<file path="src/rtl/mem_arbiter.sv">
`default_nettype none
// +----------------------------------------------------------------------------+
// | mem_arbiter                                                                |
// | Round-robin two-port arbiter for the single data port of the memory block. |
// | Revision: 1.0                                                              |
// +----------------------------------------------------------------------------+
module mem_arbiter #(
   parameter int AW = 32,
   parameter int DW = 32
) (
   input  logic          clk,
   input  logic          rst,
   input  logic          m0_req,
   input  logic [2:0]    m0_we,
   input  logic [AW-1:0] m0_addr,
   input  logic [DW-1:0] m0_wdata,
   output logic          m0_gnt,
   output logic          m0_rvalid,
   output logic [DW-1:0] m0_rdata,
   input  logic          m1_req,
   input  logic [2:0]    m1_we,
   input  logic [AW-1:0] m1_addr,
   input  logic [DW-1:0] m1_wdata,
   output logic          m1_gnt,
   output logic          m1_rvalid,
   output logic [DW-1:0] m1_rdata,
   output logic [2:0]    mem_we,
   output logic [AW-1:0] mem_addr,
   output logic [DW-1:0] mem_wdata,
   input  logic [DW-1:0] mem_rdata
);

   typedef enum logic [1:0] {
      S_IDLE   = 2'd0,
      S_ACCESS = 2'd1,
      S_RESP   = 2'd2
   } state_t;

   state_t        r_state,     w_state_nxt;
   logic          r_last,      w_last_nxt;
   logic          r_win,       w_win_nxt;
   logic [2:0]    r_mem_we,    w_mem_we_nxt;
   logic [AW-1:0] r_mem_addr,  w_mem_addr_nxt;
   logic [DW-1:0] r_mem_wdata, w_mem_wdata_nxt;
   logic          r_gnt0,      w_gnt0_nxt;
   logic          r_gnt1,      w_gnt1_nxt;
   logic          r_rvalid0,   w_rvalid0_nxt;
   logic          r_rvalid1,   w_rvalid1_nxt;
   logic [DW-1:0] r_rdata0,    w_rdata0_nxt;
   logic [DW-1:0] r_rdata1,    w_rdata1_nxt;

   logic          w_pick1;
   logic [2:0]    w_sel_we;
   logic [AW-1:0] w_sel_addr;
   logic [DW-1:0] w_sel_wdata;

   // Malformed enables degrade to a read so a bad requester can never corrupt memory.
   function automatic logic [2:0] f_clean_we(input logic [2:0] we);
      logic [2:0] res;
      case (we)
         3'b100, 3'b010, 3'b001: res = we;
         default:                res = 3'b000;
      endcase
      return res;
   endfunction

   // r_last = 1 means port 1 won last, so port 0 takes a tie.
   assign w_pick1     = m1_req & (~m0_req | ~r_last);
   assign w_sel_we    = w_pick1 ? m1_we    : m0_we;
   assign w_sel_addr  = w_pick1 ? m1_addr  : m0_addr;
   assign w_sel_wdata = w_pick1 ? m1_wdata : m0_wdata;

   always_ff @(posedge clk or posedge rst) begin
      if (rst) begin
         r_state     <= S_IDLE;
         r_last      <= 1'b1;
         r_win       <= 1'b0;
         r_mem_we    <= 3'b000;
         r_mem_addr  <= '0;
         r_mem_wdata <= '0;
         r_gnt0      <= 1'b0;
         r_gnt1      <= 1'b0;
         r_rvalid0   <= 1'b0;
         r_rvalid1   <= 1'b0;
         r_rdata0    <= '0;
         r_rdata1    <= '0;
      end else begin
         r_state     <= w_state_nxt;
         r_last      <= w_last_nxt;
         r_win       <= w_win_nxt;
         r_mem_we    <= w_mem_we_nxt;
         r_mem_addr  <= w_mem_addr_nxt;
         r_mem_wdata <= w_mem_wdata_nxt;
         r_gnt0      <= w_gnt0_nxt;
         r_gnt1      <= w_gnt1_nxt;
         r_rvalid0   <= w_rvalid0_nxt;
         r_rvalid1   <= w_rvalid1_nxt;
         r_rdata0    <= w_rdata0_nxt;
         r_rdata1    <= w_rdata1_nxt;
      end
   end

   always_comb begin
      w_state_nxt     = r_state;
      w_last_nxt      = r_last;
      w_win_nxt       = r_win;
      w_mem_we_nxt    = 3'b000;
      w_mem_addr_nxt  = r_mem_addr;
      w_mem_wdata_nxt = r_mem_wdata;
      w_gnt0_nxt      = 1'b0;
      w_gnt1_nxt      = 1'b0;
      w_rvalid0_nxt   = 1'b0;
      w_rvalid1_nxt   = 1'b0;
      w_rdata0_nxt    = r_rdata0;
      w_rdata1_nxt    = r_rdata1;
      case (r_state)
         S_IDLE: begin
            if (m0_req || m1_req) begin
               w_state_nxt     = S_ACCESS;
               w_win_nxt       = w_pick1;
               w_last_nxt      = w_pick1;
               w_mem_we_nxt    = f_clean_we(w_sel_we);
               w_mem_addr_nxt  = w_sel_addr;
               w_mem_wdata_nxt = w_sel_wdata;
               w_gnt0_nxt      = ~w_pick1;
               w_gnt1_nxt      = w_pick1;
            end
         end
         S_ACCESS: begin
            w_state_nxt = S_RESP;
         end
         S_RESP: begin
            // Memory output is valid now; capture it for the winner only.
            w_state_nxt = S_IDLE;
            if (r_win) begin
               w_rdata1_nxt  = mem_rdata;
               w_rvalid1_nxt = 1'b1;
            end else begin
               w_rdata0_nxt  = mem_rdata;
               w_rvalid0_nxt = 1'b1;
            end
         end
         default: begin
            w_state_nxt = S_IDLE;
         end
      endcase
   end

   assign m0_gnt    = r_gnt0;
   assign m1_gnt    = r_gnt1;
   assign m0_rvalid = r_rvalid0;
   assign m1_rvalid = r_rvalid1;
   assign m0_rdata  = r_rdata0;
   assign m1_rdata  = r_rdata1;
   assign mem_we    = r_mem_we;
   assign mem_addr  = r_mem_addr;
   assign mem_wdata = r_mem_wdata;

endmodule
`default_nettype wire

</file>
<file path="config.mk">
export PLATFORM = asap7
export DESIGN_NAME = mem_arbiter
export DESIGN_NICKNAME = d
export VERILOG_FILES = /design/src/rtl/mem_arbiter.sv
export SDC_FILE = /design/constraint.sdc
export NUM_CORES = 1
export LEC_CHECK = 0
export BUFFER_PORTS_ARGS = -buffer_cell BUFx2_ASAP7_75t_R
export CORE_MARGIN = 2.5
export CORE_UTILIZATION = 49
export CORNER = BC
export DETAILED_ROUTE_END_ITERATION = 16
export GPL_TIMING_DRIVEN = 0
export PLACE_DENSITY = 0.81
export SLEW_MARGIN = 15
export SYNTH_ARGS = -nofsm -noshare
export SYNTH_HDL_FRONTEND = slang
export SYNTH_SLANG_ARGS = --single-unit
</file>
<file path="constraint.sdc">
# times in ps, capacitances in fF
create_clock -name clk -period 430 [get_ports clk]
set_input_delay 43 -clock clk [delete_from_list [all_inputs] [get_ports clk]]
set_output_delay 43 -clock clk [all_outputs]
set_load 1 [all_outputs]
</file>
<file path="asap7_excerpts/config.mk">
# From asap7/config.mk (excerpt)
# A value set with ?= is a default, which the design's own settings replace.
export DONT_USE_CELLS          = *x1p*_ASAP7* *xp*_ASAP7*
export DONT_USE_CELLS          += SDF* ICG*
export IO_PLACER_H             ?= M4
export IO_PLACER_V             ?= M5
export PLACE_DENSITY ?= 0.60
export MIN_ROUTING_LAYER       ?= M2
export MIN_CLK_ROUTING_LAYER   ?= M4
export MAX_ROUTING_LAYER       ?= M7
</file>
<file path="asap7_excerpts/tech.lef">
# From asap7/lef/asap7_tech_1x_201209.lef (excerpt)
LAYER M1
  TYPE ROUTING ;
  DIRECTION VERTICAL ;
  PITCH 0.036 ;
  WIDTH 0.018 ;
END M1
LAYER M2
  TYPE ROUTING ;
  DIRECTION HORIZONTAL ;
  WIDTH 0.018 ;
  PITCH 0.045 0.036 ;
END M2
LAYER M3
  TYPE ROUTING ;
  DIRECTION VERTICAL ;
  PITCH 0.036 ;
  WIDTH 0.018 ;
END M3
LAYER M4
  TYPE ROUTING ;
  DIRECTION HORIZONTAL ;
  PITCH 0.048 ;
  WIDTH 0.024 ;
END M4
LAYER M5
  TYPE ROUTING ;
  DIRECTION VERTICAL ;
  PITCH 0.048 ;
  WIDTH 0.024 ;
END M5
LAYER M6
  TYPE ROUTING ;
  DIRECTION HORIZONTAL ;
  PITCH 0.064 ;
  WIDTH 0.032 ;
END M6
LAYER M7
  TYPE ROUTING ;
  DIRECTION VERTICAL ;
  PITCH 0.064 ;
  WIDTH 0.032 ;
  TYPE ROUTING ;
  DIRECTION VERTICAL ;
END M7
# From asap7/lef/asap7sc7p5t_28_R_1x_220121a.lef (excerpt)
SITE asap7sc7p5t
  CLASS CORE ;
  SIZE 0.054 BY 0.270 ;
END asap7sc7p5t
</file>
<file path="asap7_excerpts/setRC.tcl">
# From asap7/setRC.tcl (excerpt)
# Resistance in kohm and capacitance in fF, per um of wire. Final timing uses extracted values instead.
set_layer_rc -layer M2 -resistance 4.62311E-02 -capacitance 1.84542E-01
set_layer_rc -layer M3 -resistance 3.63251E-02 -capacitance 1.53955E-01
set_layer_rc -layer M4 -resistance 2.03083E-02 -capacitance 1.89434E-01
set_layer_rc -layer M5 -resistance 1.93005E-02 -capacitance 1.71593E-01
set_layer_rc -layer M6 -resistance 1.18619E-02 -capacitance 1.76146E-01
set_layer_rc -layer M7 -resistance 1.25311E-02 -capacitance 1.47030E-01
set_wire_rc -signal -resistance 3.23151E-02 -capacitance 1.73323E-01
set_wire_rc -clock -resistance 5.13971E-02 -capacitance 1.44549E-01
</file>
<file path="asap7_excerpts/cells.lib">
/* An excerpt, not the whole library; the values are those that the flow read. It holds, for a
   selection of cell families, the type with the most total area after synthesis of run 1. Some
   cells of the worst setup path after layout of run 1 are included. Some of that path's arcs have
   their delay table, with only the index points near the path's slews and loads. All files have the
   units and conditions of the first. Everything else is left out. */
/* asap7/lib/NLDM/asap7sc7p5t_AO_RVT_FF_nldm_211120.lib.gz */
library (asap7sc7p5t_AO_RVT_FF_nldm_211120) {
  delay_model : table_lookup;
  capacitive_load_unit (1,ff);
  leakage_power_unit : "1pW";
  time_unit : "1ps";
  voltage_unit : "1V";
  input_threshold_pct_fall : 50;
  input_threshold_pct_rise : 50;
  nom_temperature : 0;
  nom_voltage : 0.77;
  output_threshold_pct_fall : 50;
  output_threshold_pct_rise : 50;
  slew_lower_threshold_pct_fall : 10;
  slew_lower_threshold_pct_rise : 10;
  slew_upper_threshold_pct_fall : 90;
  slew_upper_threshold_pct_rise : 90;
  operating_conditions (PVT_0P77V_0C) {
    process : 1;
    temperature : 0;
    voltage : 0.77;
  }
  lu_table_template (delay_template_7x7_x1) {
    variable_1 : input_net_transition;
    variable_2 : total_output_net_capacitance;
  }
  cell (AO21x1_ASAP7_75t_R) {
    area : 0.08748;
    pin (Y) {
      direction : output;
      function : "(A1 * A2) + (B)";
      timing () {
        related_pin : "A1";
        timing_sense : positive_unate;
        timing_type : combinational;
        cell_fall (delay_template_7x7_x1) {
          index_1 ("10, 20, 40");
          index_2 ("2.88, 5.76");
          values ( \
            "21.7202, 28.649", \
            "24.6215, 31.5558", \
            "28.9883, 36.0342" \
          );
        }
      }
    }
    pin (A1) {
      direction : input;
      capacitance : 0.620008;
    }
    pin (A2) {
      direction : input;
      capacitance : 0.634173;
    }
    pin (B) {
      direction : input;
      capacitance : 0.634463;
    }
  }
}
/* asap7/lib/NLDM/asap7sc7p5t_INVBUF_RVT_FF_nldm_220122.lib.gz */
library (asap7sc7p5t_INVBUF_RVT_FF_nldm_211120) {
  lu_table_template (delay_template_7x7_x1) {
    variable_1 : input_net_transition;
    variable_2 : total_output_net_capacitance;
  }
  cell (BUFx2_ASAP7_75t_R) {
    area : 0.0729;
    pin (Y) {
      direction : output;
      function : "A";
      timing () {
        related_pin : "A";
        timing_sense : positive_unate;
        timing_type : combinational;
        cell_rise (delay_template_7x7_x1) {
          index_1 ("10, 20, 40");
          index_2 ("1.44, 2.88");
          values ( \
            "14.375, 16.6819", \
            "17.1077, 19.4002", \
            "20.8177, 23.184" \
          );
        }
      }
    }
    pin (A) {
      direction : input;
      capacitance : 0.577042;
    }
  }
  cell (INVx1_ASAP7_75t_R) {
    area : 0.04374;
    leakage_power () {
      value : 32.6162;
    }
    pin (Y) {
      direction : output;
      function : "!A";
      timing () {
        related_pin : "A";
        timing_sense : negative_unate;
        timing_type : combinational;
        cell_fall (delay_template_7x7_x1) {
          index_1 ("20, 40");
          index_2 ("1.44, 2.88, 5.76");
          values ( \
            "10.1602, 14.3589, 21.2492", \
            "13.0167, 18.6943, 27.2499" \
          );
        }
      }
    }
    pin (A) {
      direction : input;
      capacitance : 0.683716;
    }
  }
}
/* asap7/lib/NLDM/asap7sc7p5t_OA_RVT_FF_nldm_211120.lib.gz */
library (asap7sc7p5t_OA_RVT_FF_nldm_211120) {
  cell (OA21x2_ASAP7_75t_R) {
    area : 0.10206;
    leakage_power () {
      value : 118.393;
    }
    pin (Y) {
      direction : output;
      function : "(A1 * B) + (A2 * B)";
    }
    pin (A1) {
      direction : input;
      capacitance : 0.618357;
    }
    pin (A2) {
      direction : input;
      capacitance : 0.64849;
    }
    pin (B) {
      direction : input;
      capacitance : 0.636321;
    }
  }
}
/* asap7/lib/NLDM/asap7sc7p5t_SIMPLE_RVT_FF_nldm_211120.lib.gz */
library (asap7sc7p5t_SIMPLE_RVT_FF_nldm_250407) {
  cell (OR2x2_ASAP7_75t_R) {
    area : 0.08748;
    cell_leakage_power : 106.799;
    leakage_power () {
      value : 106.799;
    }
    pin (Y) {
      direction : output;
      function : "(A) + (B)";
    }
    pin (A) {
      direction : input;
      capacitance : 0.574119;
    }
    pin (B) {
      direction : input;
      capacitance : 0.572042;
    }
  }
}
/* asap7/lib/NLDM/asap7sc7p5t_SEQ_RVT_FF_nldm_220123.lib */
library (asap7sc7p5t_SEQ_RVT_FF_nldm_220123) {
  lu_table_template (delay_template_7x7) {
    variable_1 : input_net_transition;
    variable_2 : total_output_net_capacitance;
  }
  cell (DFFASRHQNx1_ASAP7_75t_R) {
    area : 0.37908;
    leakage_power () {
      value : 190.671;
    }
    pin (QN) {
      direction : output;
      function : "IQN";
      timing () {
        related_pin : "CLK";
        timing_sense : non_unate;
        timing_type : rising_edge;
        cell_rise (delay_template_7x7) {
          index_1 ("10, 20");
          index_2 ("2.88, 5.76");
          values ( \
            "47.8334, 57.5094", \
            "50.5411, 60.2201" \
          );
        }
      }
    }
    pin (CLK) {
      direction : input;
      capacitance : 0.503152;
    }
    pin (D) {
      direction : input;
      capacitance : 0.623429;
    }
    pin (RESETN) {
      direction : input;
      capacitance : 0.802909;
    }
    pin (SETN) {
      direction : input;
      capacitance : 1.16446;
    }
    ff (IQN,IQNN) {
      clear : "!SETN";
      clocked_on : "CLK";
      next_state : "!D";
      preset : "!RESETN";
    }
  }
}
</file>
Cells and area after synthesis of run 1, for the excerpt's cell types --
Instances and area:
- DFFASRHQNx1 | number 139, total area 52.692 µm²
- OA21x2 | number 65, total area 6.634 µm²
- INVx1 | number 144, total area 6.299 µm²
- OR2x2 | number 64, total area 5.599 µm²
- AO21x1 | number 51, total area 4.461 µm²
- BUFx2 | number 30, total area 2.187 µm²
- types not in the excerpt (15) | number 144, total area 16.811 µm²
- total | number 637, total area 94.683 µm²

Cell delays on the worst setup path of the routed design of run 1 --
Loads are pin plus wire capacitance. Wire resistance can move a delay away from a plain table lookup.
Start of the path: path kind register to register, launch clock arrival 61.6 ps
Arcs:
- DFFASRHQNx1 | arc CLK -> QN, edge in and out rise -> rise, input wire delay 0.0 ps, input transition 11.9 ps, output load 3.96 fF, cell delay 51.6 ps
- INVx1 | arc A -> Y, edge in and out rise -> fall, input wire delay 0.6 ps, input transition 35.1 ps, output load 1.98 fF, cell delay 14.3 ps
- AO21x1 | arc A1 -> Y, edge in and out fall -> fall, input wire delay 0.1 ps, input transition 18.2 ps, output load 5.68 fF, cell delay 30.3 ps
- BUFx2 | arc A -> Y, edge in and out fall -> fall, input wire delay 1.0 ps, input transition 32.7 ps, output load 9.00 fF, cell delay 30.7 ps
- AOI21x1 | arc A2 -> Y, edge in and out fall -> rise, input wire delay 0.8 ps, input transition 27.5 ps, output load 1.62 fF, cell delay 14.4 ps
- AND4x1 | arc B -> Y, edge in and out rise -> rise, input wire delay 0.1 ps, input transition 17.5 ps, output load 0.79 fF, cell delay 23.0 ps
- BUFx2 | arc A -> Y, edge in and out rise -> rise, input wire delay 0.1 ps, input transition 10.9 ps, output load 0.69 fF, cell delay 13.4 ps
End of the path: arrival 242.0 ps, required time 476.3 ps, slack 234.3 ps

==> results.json, run 1 <==
{
  "viasPerCell": 6.262,
  "yosys_most_used_dff": "DFFASRHQNx1",
  "p_leak_nw": 65.66,
  "ir_drop_mv": 5.140,
  "cts_hold_buffers": 32,
  "die_x_um": 18.90,
  "grt_usage": 0.09709,
  "grt_overflow": 0,
  "layout.cells.non_filler": 1249,
  "worstSetupStartpointType": "flop",
  "dr_wl_m4_um": 595,
  "p_per_area_nw_per_um2": 20240,
  "ys_ff_latch": 139,
  "clkLatencyLatePin_ps": 62,
  "vias": 7821,
  "rsz0062_at_grt": "no",
  "wl_m2_um": 875,
  "worstSetupStartpoint": "r_last",
  "worstSetupEndpointType": "flop",
  "r2r-end": "mem_we[0]",
  "grt_max_degree": 44,
  "syn_inst": 637,
  "setup_viol": 0,
  "fin_setup_tns_ps": 0,
  "cp_top_family": "buffers and inverters",
  "routedWlPerCell_um": 2.343,
  "grt_pass1_wl_mm": 4.322,
  "clkSinkCount": 139,
  "power_w": 0.002714,
  "final_hold_viol_count": 0,
  "synth_area_leaders": "DFFASRHQNx1 56%, OA21x2 7.0%, INVx1 6.7%, OR2x2 5.9%, OA22x2 5.7%",
  "placed_cells": 1182,
  "synth_area_leader_cell": "DFFASRHQNx1",
  "slew_headroom": 0.7242,
  "fmax_mhz": 5110,
  "yosysWarnings": 1,
  "drc": 0,
  "drive_above_1_share": 0.5587,
  "place_congestion": 0.5563,
  "critical_path_class": "flop to flop",
  "ios": 305,
  "first_pass_iters": 4,
  "io_buffer_count": 304,
  "nFillCells": 982,
  "min_period_ps": 195.7,
  "tritoncts": "done",
  "clock_path_buffers": 2,
  "syn_area_sq_um": 94.68,
  "initial_utilization": 0.5073,
  "cp-endpoint": "mem_we[0]",
  "antenna_cells": 0,
  "async_reset_ff_frac": 1.000,
  "drt_iter0_markers": 246,
  "dr_wl_m3_mm": 1.182,
  "dp_hpwl_mm": 2.401,
  "htree_levels": 4,
  "path_buf_inv": 3,
  "cp_common_cell": "BUFx2",
  "clk_pin_slew_worst_paths_ps": 12,
  "tightest_slew_ps": 88.24,
  "slowest_delay_ps": 52,
  "finClkSkew_ps": 4.287,
  "ys_seq_area_frac": 0.5565,
  "yosysTopAreaCellShare": 0.5565,
  "syn_to_final_growth_pct": 41.64,
  "slowest_stage": "DFFASRHQNx1",
  "period_share": 0.4551,
  "r2r_start": "r_last",
  "rows": 50,
  "cp_num_cells": 6,
  "required_ps": 476,
  "drv_cap": 0,
  "holdCritPathClass": "primary input to flop",
  "cp.arrival_ps": 242,
  "postCtsSetupBuffers": 0,
  "nNetsFinal": 1306,
  "die_area_sq_um": 357.2,
  "die_y_um": 18.90,
  "routed_wl_mm": 2.927,
  "path_cells": "INVx1, AO21x1, BUFx2, AOI21x1, AND4x1, BUFx2",
  "grt_pass1_vias": 7531,
  "synth_most_common_cell": "INVx1",
  "slew_violations": 0,
  "synthTopCellsByCount": "144 x INVx1, 139 x DFFASRHQNx1, 65 x OA21x2",
  "cp_max_fo": 10,
  "status": "finished clean",
  "avgSynthCellArea_sq_um": 0.1486,
  "drtAntennaViolNets": 0,
  "cts_resized": 0,
  "reg2reg_slack_ps": 234,
  "rr_worst_depth": 6,
  "root_buffer": "BUFx4",
  "cts_made_buffers": 17,
  "core_region_area_sq_um": 186.6,
  "synth.distinct_cells": 21
}
cell type report:
| cell class | instances | area (sq um) | area share |
|---|---|---|---|
| Sequential cell | 139 | 52.69 | 0.3929 |
| Clock buffer | 20 | 3.689 | 0.02751 |
| Clock inverter | 12 | 1.079 | 0.008045 |
| Timing Repair Buffer | 342 | 25.68 | 0.1915 |
| Multi-Input combinational cell | 316 | 32.56 | 0.2428 |
| Tap cell | 100 | 2.916 | 0.02174 |
| Tie cell | 139 | 6.080 | 0.04534 |
| Buffer | 37 | 3.091 | 0.02305 |
| Inverter | 144 | 6.328 | 0.04718 |
report_power, final:
part | internal, W | switching [W] | total [W]
sequential | 0.000861 | 0.0000752 | 0.000936
clock | 0.000254 | 0.000211 | 0.000465
combinational | 0.000720 | 0.000593 | 0.00131
total | 0.00183 | 0.000880 | 0.00271
worst min-delay path, stage by stage:
cell and delay (ps):
BUFx2 11, OR2x2 15, OA21x2 11
routing by layer:
| metal | vias to the layer above | share of wire | GRT usage |
|---|---|---|---|
| M4 | 180 | 0.20 | 0.08965 |
| M5 | 4 | 0.093 | 0.05640 |
| M3 | 690 | 0.40 | 0.1656 |
| M6 | 0 | 0 | 0 |
| M2 | 4065 | 0.30 | 0.1755 |
| M1 | 2882 | - | - |
| M7 | - | 0 | 0 |
cells by family (layout without fill, tap and decap cells):
| family | count (synthesis) | after routing | share of synthesized area |
|---|---|---|---|
| AO/OA/AOI/OAI | 207 | 207 | 0.2421 |
| buffers and inverters | 181 | 555 | 0.09917 |
| flip-flops | 139 | 139 | 0.5565 |
| other | 1 | 139 | 0.0004620 |
| AND/OR/NAND/NOR | 109 | 109 | 0.1018 |
stage by stage:
step / hold WS [ps] / worst slack, ps / cell area [sq um] / util
2_1_floorplan: 45.92 / 25.59 / 100.7 / -
3_3_place_gp: 48.50 / -72.51 / 125.8 / 0.6741
3_5_place_dp: 48.95 / 245.1 / 126.8 / 0.6794
4_1_cts: 1.118 / 237.7 / 133.9 / 0.7174
5_1_grt: 0.06341 / 227.5 / 134.1 / 0.7186
6_report: 2.687 / 234.3 / 134.1 / 0.7186
cell usage in the layout (no fill, tap or decap):
| master | n |
|---|---|
| AND2x2 | 39 |
| AND2x4 | 1 |
| AND4x1 | 3 |
| AO21x1 | 51 |
| AO21x2 | 19 |
| AO22x1 | 26 |
| AO22x2 | 1 |
| AOI21x1 | 3 |
| BUFx10 | 16 |
| BUFx12f | 1 |
| BUFx16f | 3 |
| BUFx2 | 371 |
| BUFx3 | 4 |
| BUFx4 | 1 |
| BUFx6f | 2 |
| BUFx8 | 1 |
| DFFASRHQNx1 | 139 |
| INVx1 | 143 |
| INVx3 | 4 |
| INVx4 | 4 |
| INVx5 | 5 |
| OA211x2 | 4 |
| OA21x2 | 65 |
| OA22x2 | 37 |
| OAI21x1 | 1 |
| OR2x2 | 64 |
| OR3x1 | 2 |
| TIEHIx1 | 139 |
worst min-delay path by stage:
stage | startpoint | to | cells past startpoint
final | mem_rdata[21] | m1_rdata[21] | 3
after global routing | mem_rdata[26] | m0_rdata[26] | 3
after CTS | m0_we[0] | mem_we[1] | 3
after detailed placement | m0_rdata[25] | m0_rdata[25] | 2
after global placement | mem_wdata[18] | mem_wdata[18] | 2
after floorplan | m1_addr[22] | mem_addr[22] | 1
state kept, by name, indices dropped and copies added, names as in the netlist, 2 cells and up:
signal     count
mem_we         3
m1_rdata      32
r_state        2
mem_wdata     32
mem_addr      32
m0_rdata      32
(Power assumes the default switching activity.)
==> run 2, diff against run 1 <==
==> constraint.sdc (replaced) <==
# times in ps, capacitances in fF
create_clock -name clk -period 189 [get_ports clk]
set_input_delay 18.9 -clock clk [delete_from_list [all_inputs] [get_ports clk]]
set_output_delay 18.9 -clock clk [all_outputs]
set_load 1 [all_outputs]
==> run 2 against run 1 <==
  * The flow now finishes with violations (hold timing, setup timing)
  * Worst hold slack got worse by 12 ps
  * Critical path depth up 1
  * Fmax up 1.3%
  * Register-to-register slack lost 240 ps
  * Total power grew 150%
  * Sequential share of layout area decreased by 5.8 points
  * Sequential power grew 130%
  * Utilization increased by 12 points
  * Clock skew decreased by 0.53 ps
  * Via count up 32%
  * Setup slack lost 240 ps
  * Critical path type unchanged
==> results.json, run 2 (synthesized netlist as in run 1, its figures left out) <==
{
  "intPower_w": 0.004468,
  "tritoncts": "done",
  "final_cell_mix": "681 x BUFx2, 142 x INVx1, 139 x DFFASRHQNx1, 139 x TIEHIx1, 65 x OA21x2",
  "ios": 305,
  "place_congestion": 0.5712,
  "p_per_area_nw_per_um2": 42830,
  "failed_checks": "hold timing, setup timing",
  "worstSetupEndpointType": "flop",
  "reg2reg_slack_ps": -4,
  "pwr-share-seq": 0.322,
  "final_hold_viol_count": 12,
  "htree_levels": 4,
  "grt_usage": 0.1100,
  "wl_m2_mm": 1.032,
  "p_leak_nw": 79.43,
  "combPwrFrac": 0.509,
  "ir_drop_mv": 13.25,
  "viasPerCell": 6.621,
  "routedWlPerCell_um": 2.580,
  "drv_cap": 0,
  "hold_slack_ps": -9.436,
  "clock_path_buffers": 2,
  "setup_viol": 20,
  "worstSetupStartpointType": "flop",
  "clkLatencyLatePin_ps": 61,
  "die_y_um": 18.90,
  "clk_pin_slew_worst_paths_ps": 12,
  "first_pass_iters": 6,
  "dp_slack_ps": 10.26,
  "status": "finished with violations",
  "fin_ws_ps": -4.202,
  "drtAntennaViolNets": 0,
  "dp_hpwl_mm": 2.319,
  "root_buffer": "BUFx4",
  "syn_to_final_growth_pct": 66.15,
  "grt_pass1_wl_mm": 4.938,
  "cp-endpoint": "mem_addr[6]",
  "fmax_mhz": 5176,
  "r2r-end": "mem_addr[6]",
  "period_share": 1.022,
  "fin_setup_tns_ps": -31.19,
  "grt_pass1_vias": 8809,
  "r2r_start": "r_last",
  "slew_violations": 0,
  "vias": 10360,
  "grt_overflow": 0,
  "routed_wl_mm": 4.038,
  "cp_max_fo": 10,
  "grt_max_degree": 140,
  "design_area_sq_um": 157.3,
  "core_region_area_sq_um": 186.6,
  "tightest_slew_ps": 316.2,
  "initial_utilization": 0.5073,
  "holdCritPathClass": "primary input to async pin",
  "post-route-util": 0.8430,
  "antenna_cells": 0,
  "placed_area_sq_um": 125.8,
  "slew_headroom": 0.01175,
  "drive_above_1_share": 0.6553,
  "finClkSkew_ps": 3.754,
  "clkSinkCount": 139,
  "dr_wl_m3_mm": 1.935,
  "drc": 0,
  "drt_iter0_markers": 257,
  "rows": 50,
  "critical_path_class": "flop to flop",
  "p_sw_frac": 0.3368,
  "power_w": 0.006738,
  "p_clk_frac": 0.169,
  "min_period_ps": 193.2,
  "die_area_sq_um": 357.2,
  "cp.arrival_ps": 241,
  "worstSetupStartpoint": "r_last",
  "die_x_um": 18.90,
  "dr_wl_m4_um": 797,
  "netSwitchingPower_w": 0.002269,
  "io_buffer_count": 304,
  "mostFrequentLayoutCell": "BUFx2",
  "required_ps": 236,
  "nNetsFinal": 1623,
  "cts_made_buffers": 17,
  "rr_worst_depth": 7
}
-- run 2: cell count changes in the layout (fill, tap and decap cells not counted), moves of 3 or more --
cell / change
BUFx12: +3
BUFx16f: -3
BUFx2: +310
BUFx3: +7
INVx3: -3
INVx4: +4
INVx5: -3
-- run 2: how the worst min path moves through the flow --
stage,depth (start not counted),slack (ps),endpoint,from
2_1_floorplan,1,22,mem_addr[22],m1_addr[22]
3_3_place_gp,2,34,mem_addr[22],m1_addr[22]
3_5_place_dp,2,34,mem_addr[31],m1_addr[31]
4_1_cts,3,-19,mem_addr[13],m0_addr[13]
5_1_grt,2,-0.8,mem_addr[7],rst
6_report,2,-9,mem_addr[7],rst
-- run 2: what timing repair did --
action                                 in CTS  in global routing
setup endpoints to repair                   0                 17
endpoints found under the hold margin     131                 57
hold buffers                              244                108
resized for setup                           0                  9
setup buffers                               0                  3
-- run 2: power by group through the flow --
stage	combinational [W]	sequential, W	clock, W
after CTS	0.00319	0.00213	0.00113
after global placement	0.00295	0.00215	0
after detailed placement	0.00297	0.00216	0
final	0.00343	0.00217	0.00114
after floorplan	0.00201	0.00214	0
after global routing	0.00354	0.00218	0.00117
-- run 2: per-stage QoR --
step           cells  hold WS [ps]
6_report        1565        -9.436
5_1_grt         1565       -0.8343
4_1_cts         1454        -18.76
3_5_place_dp    1179         34.00
3_3_place_gp    1179         33.79
2_1_floorplan    775         21.82
-- run 2: area by class of cell --
class	instances	area, sq um
flip-flops and latches	139	52.69
clock buffers	20	4.068
clock inverters	11	1.210
fillers	701	29.31
tie cells	139	6.080
repair buffers	659	48.10
multi-input cells	316	32.57
well taps	100	2.916
plain buffers	37	3.324
inverters	144	6.357
-- run 2: worst max-delay path, cell delays in order, from the launching register on --
cell         delay, ps
DFFASRHQNx1         54
INVx1               20
OA211x2             26
BUFx6f              17
BUFx12f             15
AO22x1              19
AO21x2              13
BUFx2               13
-- run 2: metal layers --
metal | track usage | vias to the layer above | part of all wire
M4 | 0.08749 | 232 | 0.20
M2 | 0.1928 | 5278 | 0.26
M3 | 0.2132 | 1337 | 0.48
M7 | 0 | - | 0
M6 | 0 | 0 | 0
M5 | 0.05054 | 0 | 0.068
M1 | - | 3515 | -
==> run 3, diff against run 2 <==
--- a/config.mk
+++ b/config.mk
@@ -7,11 +7,11 @@
 export LEC_CHECK = 0
 export BUFFER_PORTS_ARGS = -buffer_cell BUFx2_ASAP7_75t_R
 export CORE_MARGIN = 2.5
-export CORE_UTILIZATION = 49
+export CORE_UTILIZATION = 45
 export CORNER = BC
 export DETAILED_ROUTE_END_ITERATION = 16
 export GPL_TIMING_DRIVEN = 0
-export PLACE_DENSITY = 0.81
+export PLACE_DENSITY = 0.78
 export SLEW_MARGIN = 15
 export SYNTH_ARGS = -nofsm -noshare
 export SYNTH_HDL_FRONTEND = slang
==> constraint.sdc (replaced) <==
# times in ps, capacitances in fF
create_clock -name clk -period 155 [get_ports clk]
set_input_delay 15.5 -clock clk [delete_from_list [all_inputs] [get_ports clk]]
set_output_delay 15.5 -clock clk [all_outputs]
set_load 1 [all_outputs]
==> run 3 against run 2 <==
  * The flow finishes with violations (setup timing)
  * Clock skew down 0.77 ps
  * Setup slack worse by 15 ps
  * First-iteration DRC count up 11%
  * Via count down 0.88%
  * Utilization down 3.2 points
  * Sequential share of layout area down 1.4 points
  * Total power up 25%
  * Sequential cell count unchanged
  * Critical path type unchanged
  * Critical endpoint is now mem_addr[26]
  * Non-clock buffer count up 40
==> results.json, run 3 (synthesized netlist as in run 1, its figures left out) <==
{
  "status": "finished with violations",
  "failed_checks": "setup timing",
  "cp_max_fo": 8,
  "p_leak_nw": 87.26,
  "mostFrequentLayoutCell": "BUFx2",
  "die_area_sq_um": 380.4,
  "tritoncts": "done",
  "final_cell_mix": "680 x BUFx2, 139 x INVx1, 139 x DFFASRHQNx1, 139 x TIEHIx1, 65 x OA21x2",
  "ios": 305,
  "cp_top_family": "compound AO/OA/AOI/OAI gates",
  "drt_iter0_markers": 285,
  "holdCritPathClass": "primary input to async pin",
  "routed_wl_mm": 3.988,
  "intPower_w": 0.005657,
  "nFillCells": 735,
  "clock_path_buffers": 2,
  "slowest_stage": "DFFASRHQNx1",
  "min_period_ps": 174.5,
  "grt_pass1_wl_mm": 4.913,
  "slowest_delay_ps": 45,
  "first_pass_iters": 4,
  "grt_max_degree": 140,
  "core_region_area_sq_um": 202.4,
  "io_buffer_count": 304,
  "finClkSkew_ps": 2.981,
  "power_w": 0.008448,
  "r2r_start": "r_state[1]",
  "nNetsFinal": 1664,
  "drtAntennaViolNets": 0,
  "required_ps": 211,
  "rr_worst_depth": 6,
  "worstSetupStartpointType": "flop",
  "path_cells": "AND2x4, OA211x2, BUFx6f, BUFx12f, AO22x1, AO21x1",
  "fin_ws_ps": -19.55,
  "r2r-end": "mem_addr[26]",
  "grt_pass1_vias": 8549,
  "antenna_cells": 0,
  "drive_above_1_share": 0.6828,
  "combPwrFrac": 0.527,
  "p_sw_frac": 0.3303,
  "placed_cells": 1183,
  "cts_made_buffers": 17,
  "slew_headroom": 0.6783,
  "die_x_um": 19.51,
  "path_buf_inv": 2,
  "pwr-share-seq": 0.310,
  "rsz0062_at_grt": "yes",
  "place_congestion": 0.5619,
  "drv_cap": 0,
  "htree_levels": 4,
  "worstSetupEndpointType": "flop",
  "clk_pin_slew_worst_paths_ps": 12,
  "fmax_mhz": 5729,
  "initial_utilization": 0.4677,
  "critical_path_class": "flop to flop",
  "multiInputGateArea_sq_um": 33.02,
  "viasPerCell": 6.376,
  "ir_drop_mv": 17.17,
  "clkLatencyLatePin_ps": 61,
  "grt_overflow": 0,
  "netSwitchingPower_w": 0.002790,
  "setup_viol": 131,
  "drc": 0,
  "syn_to_final_growth_pct": 73.37,
  "final_hold_viol_count": 0,
  "clkSinkCount": 139,
  "vias": 10270,
  "tightest_slew_ps": 103.0,
  "cp.arrival_ps": 231,
  "root_buffer": "BUFx4",
  "die_y_um": 19.51,
  "regArea_sq_um": 52.69,
  "p_per_area_nw_per_um2": 51460,
  "hold_slack_ps": 0.04446,
  "dp_hpwl_mm": 2.330,
  "period_share": 1.126,
  "layout.cells.non_filler": 1611,
  "reg2reg_slack_ps": -20,
  "rows": 52,
  "p_clk_frac": 0.163,
  "routedWlPerCell_um": 2.475,
  "slew_violations": 0,
  "grt_usage": 0.1029
}
## run 3: changes by cell type in the layout (fill, tap and decap cells not counted), moves of 2 or more
cell	before	now
BUFx6f	2	29
AO22x1	25	3
AO22x2	2	24
BUFx3	11	17
BUFx12f	2	6
BUFx4f	0	3
INVx1	142	139
INVx5	2	5
BUFx16f	0	2
OR3x1	2	0
OR3x2	0	2
## run 3: layer usage
metal | global-route usage | routed length [um] | vias up
M2 | 0.1943 | 1117 | 5291
M1 | - | - | 3600
M7 | 0 | 4 | -
M6 | 0 | 3 | 2
M4 | 0.07591 | 741 | 200
M3 | 0.1931 | 1868 | 1170
M5 | 0.04626 | 253 | 8
## run 3: worst min-delay path: stages
cell	delay [ps]
BUFx2	10
BUFx2	12
BUFx2	15
INVx4	7
BUFx16f	19
## run 3: area by class of cell
type                       instances  share of cell area
clock inverter                    11            0.006128
clock buffer                      21             0.02487
multi-input combinational        317              0.2012
sequential                       139              0.3210
tie                              139             0.03704
inverter                         144             0.03935
tap                              104             0.01847
buffer                            35             0.02869
timing repair buffer             701              0.3233
## run 3: per-stage QoR
| step | instance area (sq um) | utilization | setup TNS (ps) | worst slack, ps |
|---|---|---|---|---|
| finish | 164.2 | 0.8109 | -1399 | -19.55 |
| global route | 164.2 | 0.8109 | -1700 | -21.88 |
| CTS | 152.9 | 0.7551 | -799.9 | -12.16 |
| detailed placement | 126.2 | 0.6234 | -1478 | -15.98 |
| global placement | 126.2 | 0.6233 | -1454 | -33.67 |
| floorplan | 101.0 | - | -111.9 | -6.491 |
## run 3: worst max path at each step
stage | startpoint | to | slack [ps] | cells after the start
floorplan | r_state[1] | mem_addr[12] | -6 | 6
global placement | rst | r_last | -34 | 2
detailed placement | r_state[0] | m1_rdata[25] | -16 | 5
CTS | r_state[1] | mem_addr[11] | -12 | 6
global route | r_state[0] | mem_addr[26] | -22 | 6
finish | r_state[1] | mem_addr[26] | -20 | 6
## run 3: timing repair
item	CTS	global route
setup endpoints to repair	120	130
hold endpoints to repair	131	99
cloned	10	5
setup buffers	9	3
hold buffers	248	122
pin swaps	13	33
resized for setup	87	34
## run 3: power by group through the flow
stage	Combinational (W)	Clock (W)	Sequential, W
2_1_floorplan	0.00249	0	0.00261
3_3_place_gp	0.00365	0	0.00262
3_5_place_dp	0.00367	0	0.00263
4_1_cts	0.00408	0.00138	0.00260
5_1_grt	0.00460	0.00142	0.00264
6_report	0.00445	0.00137	0.00262
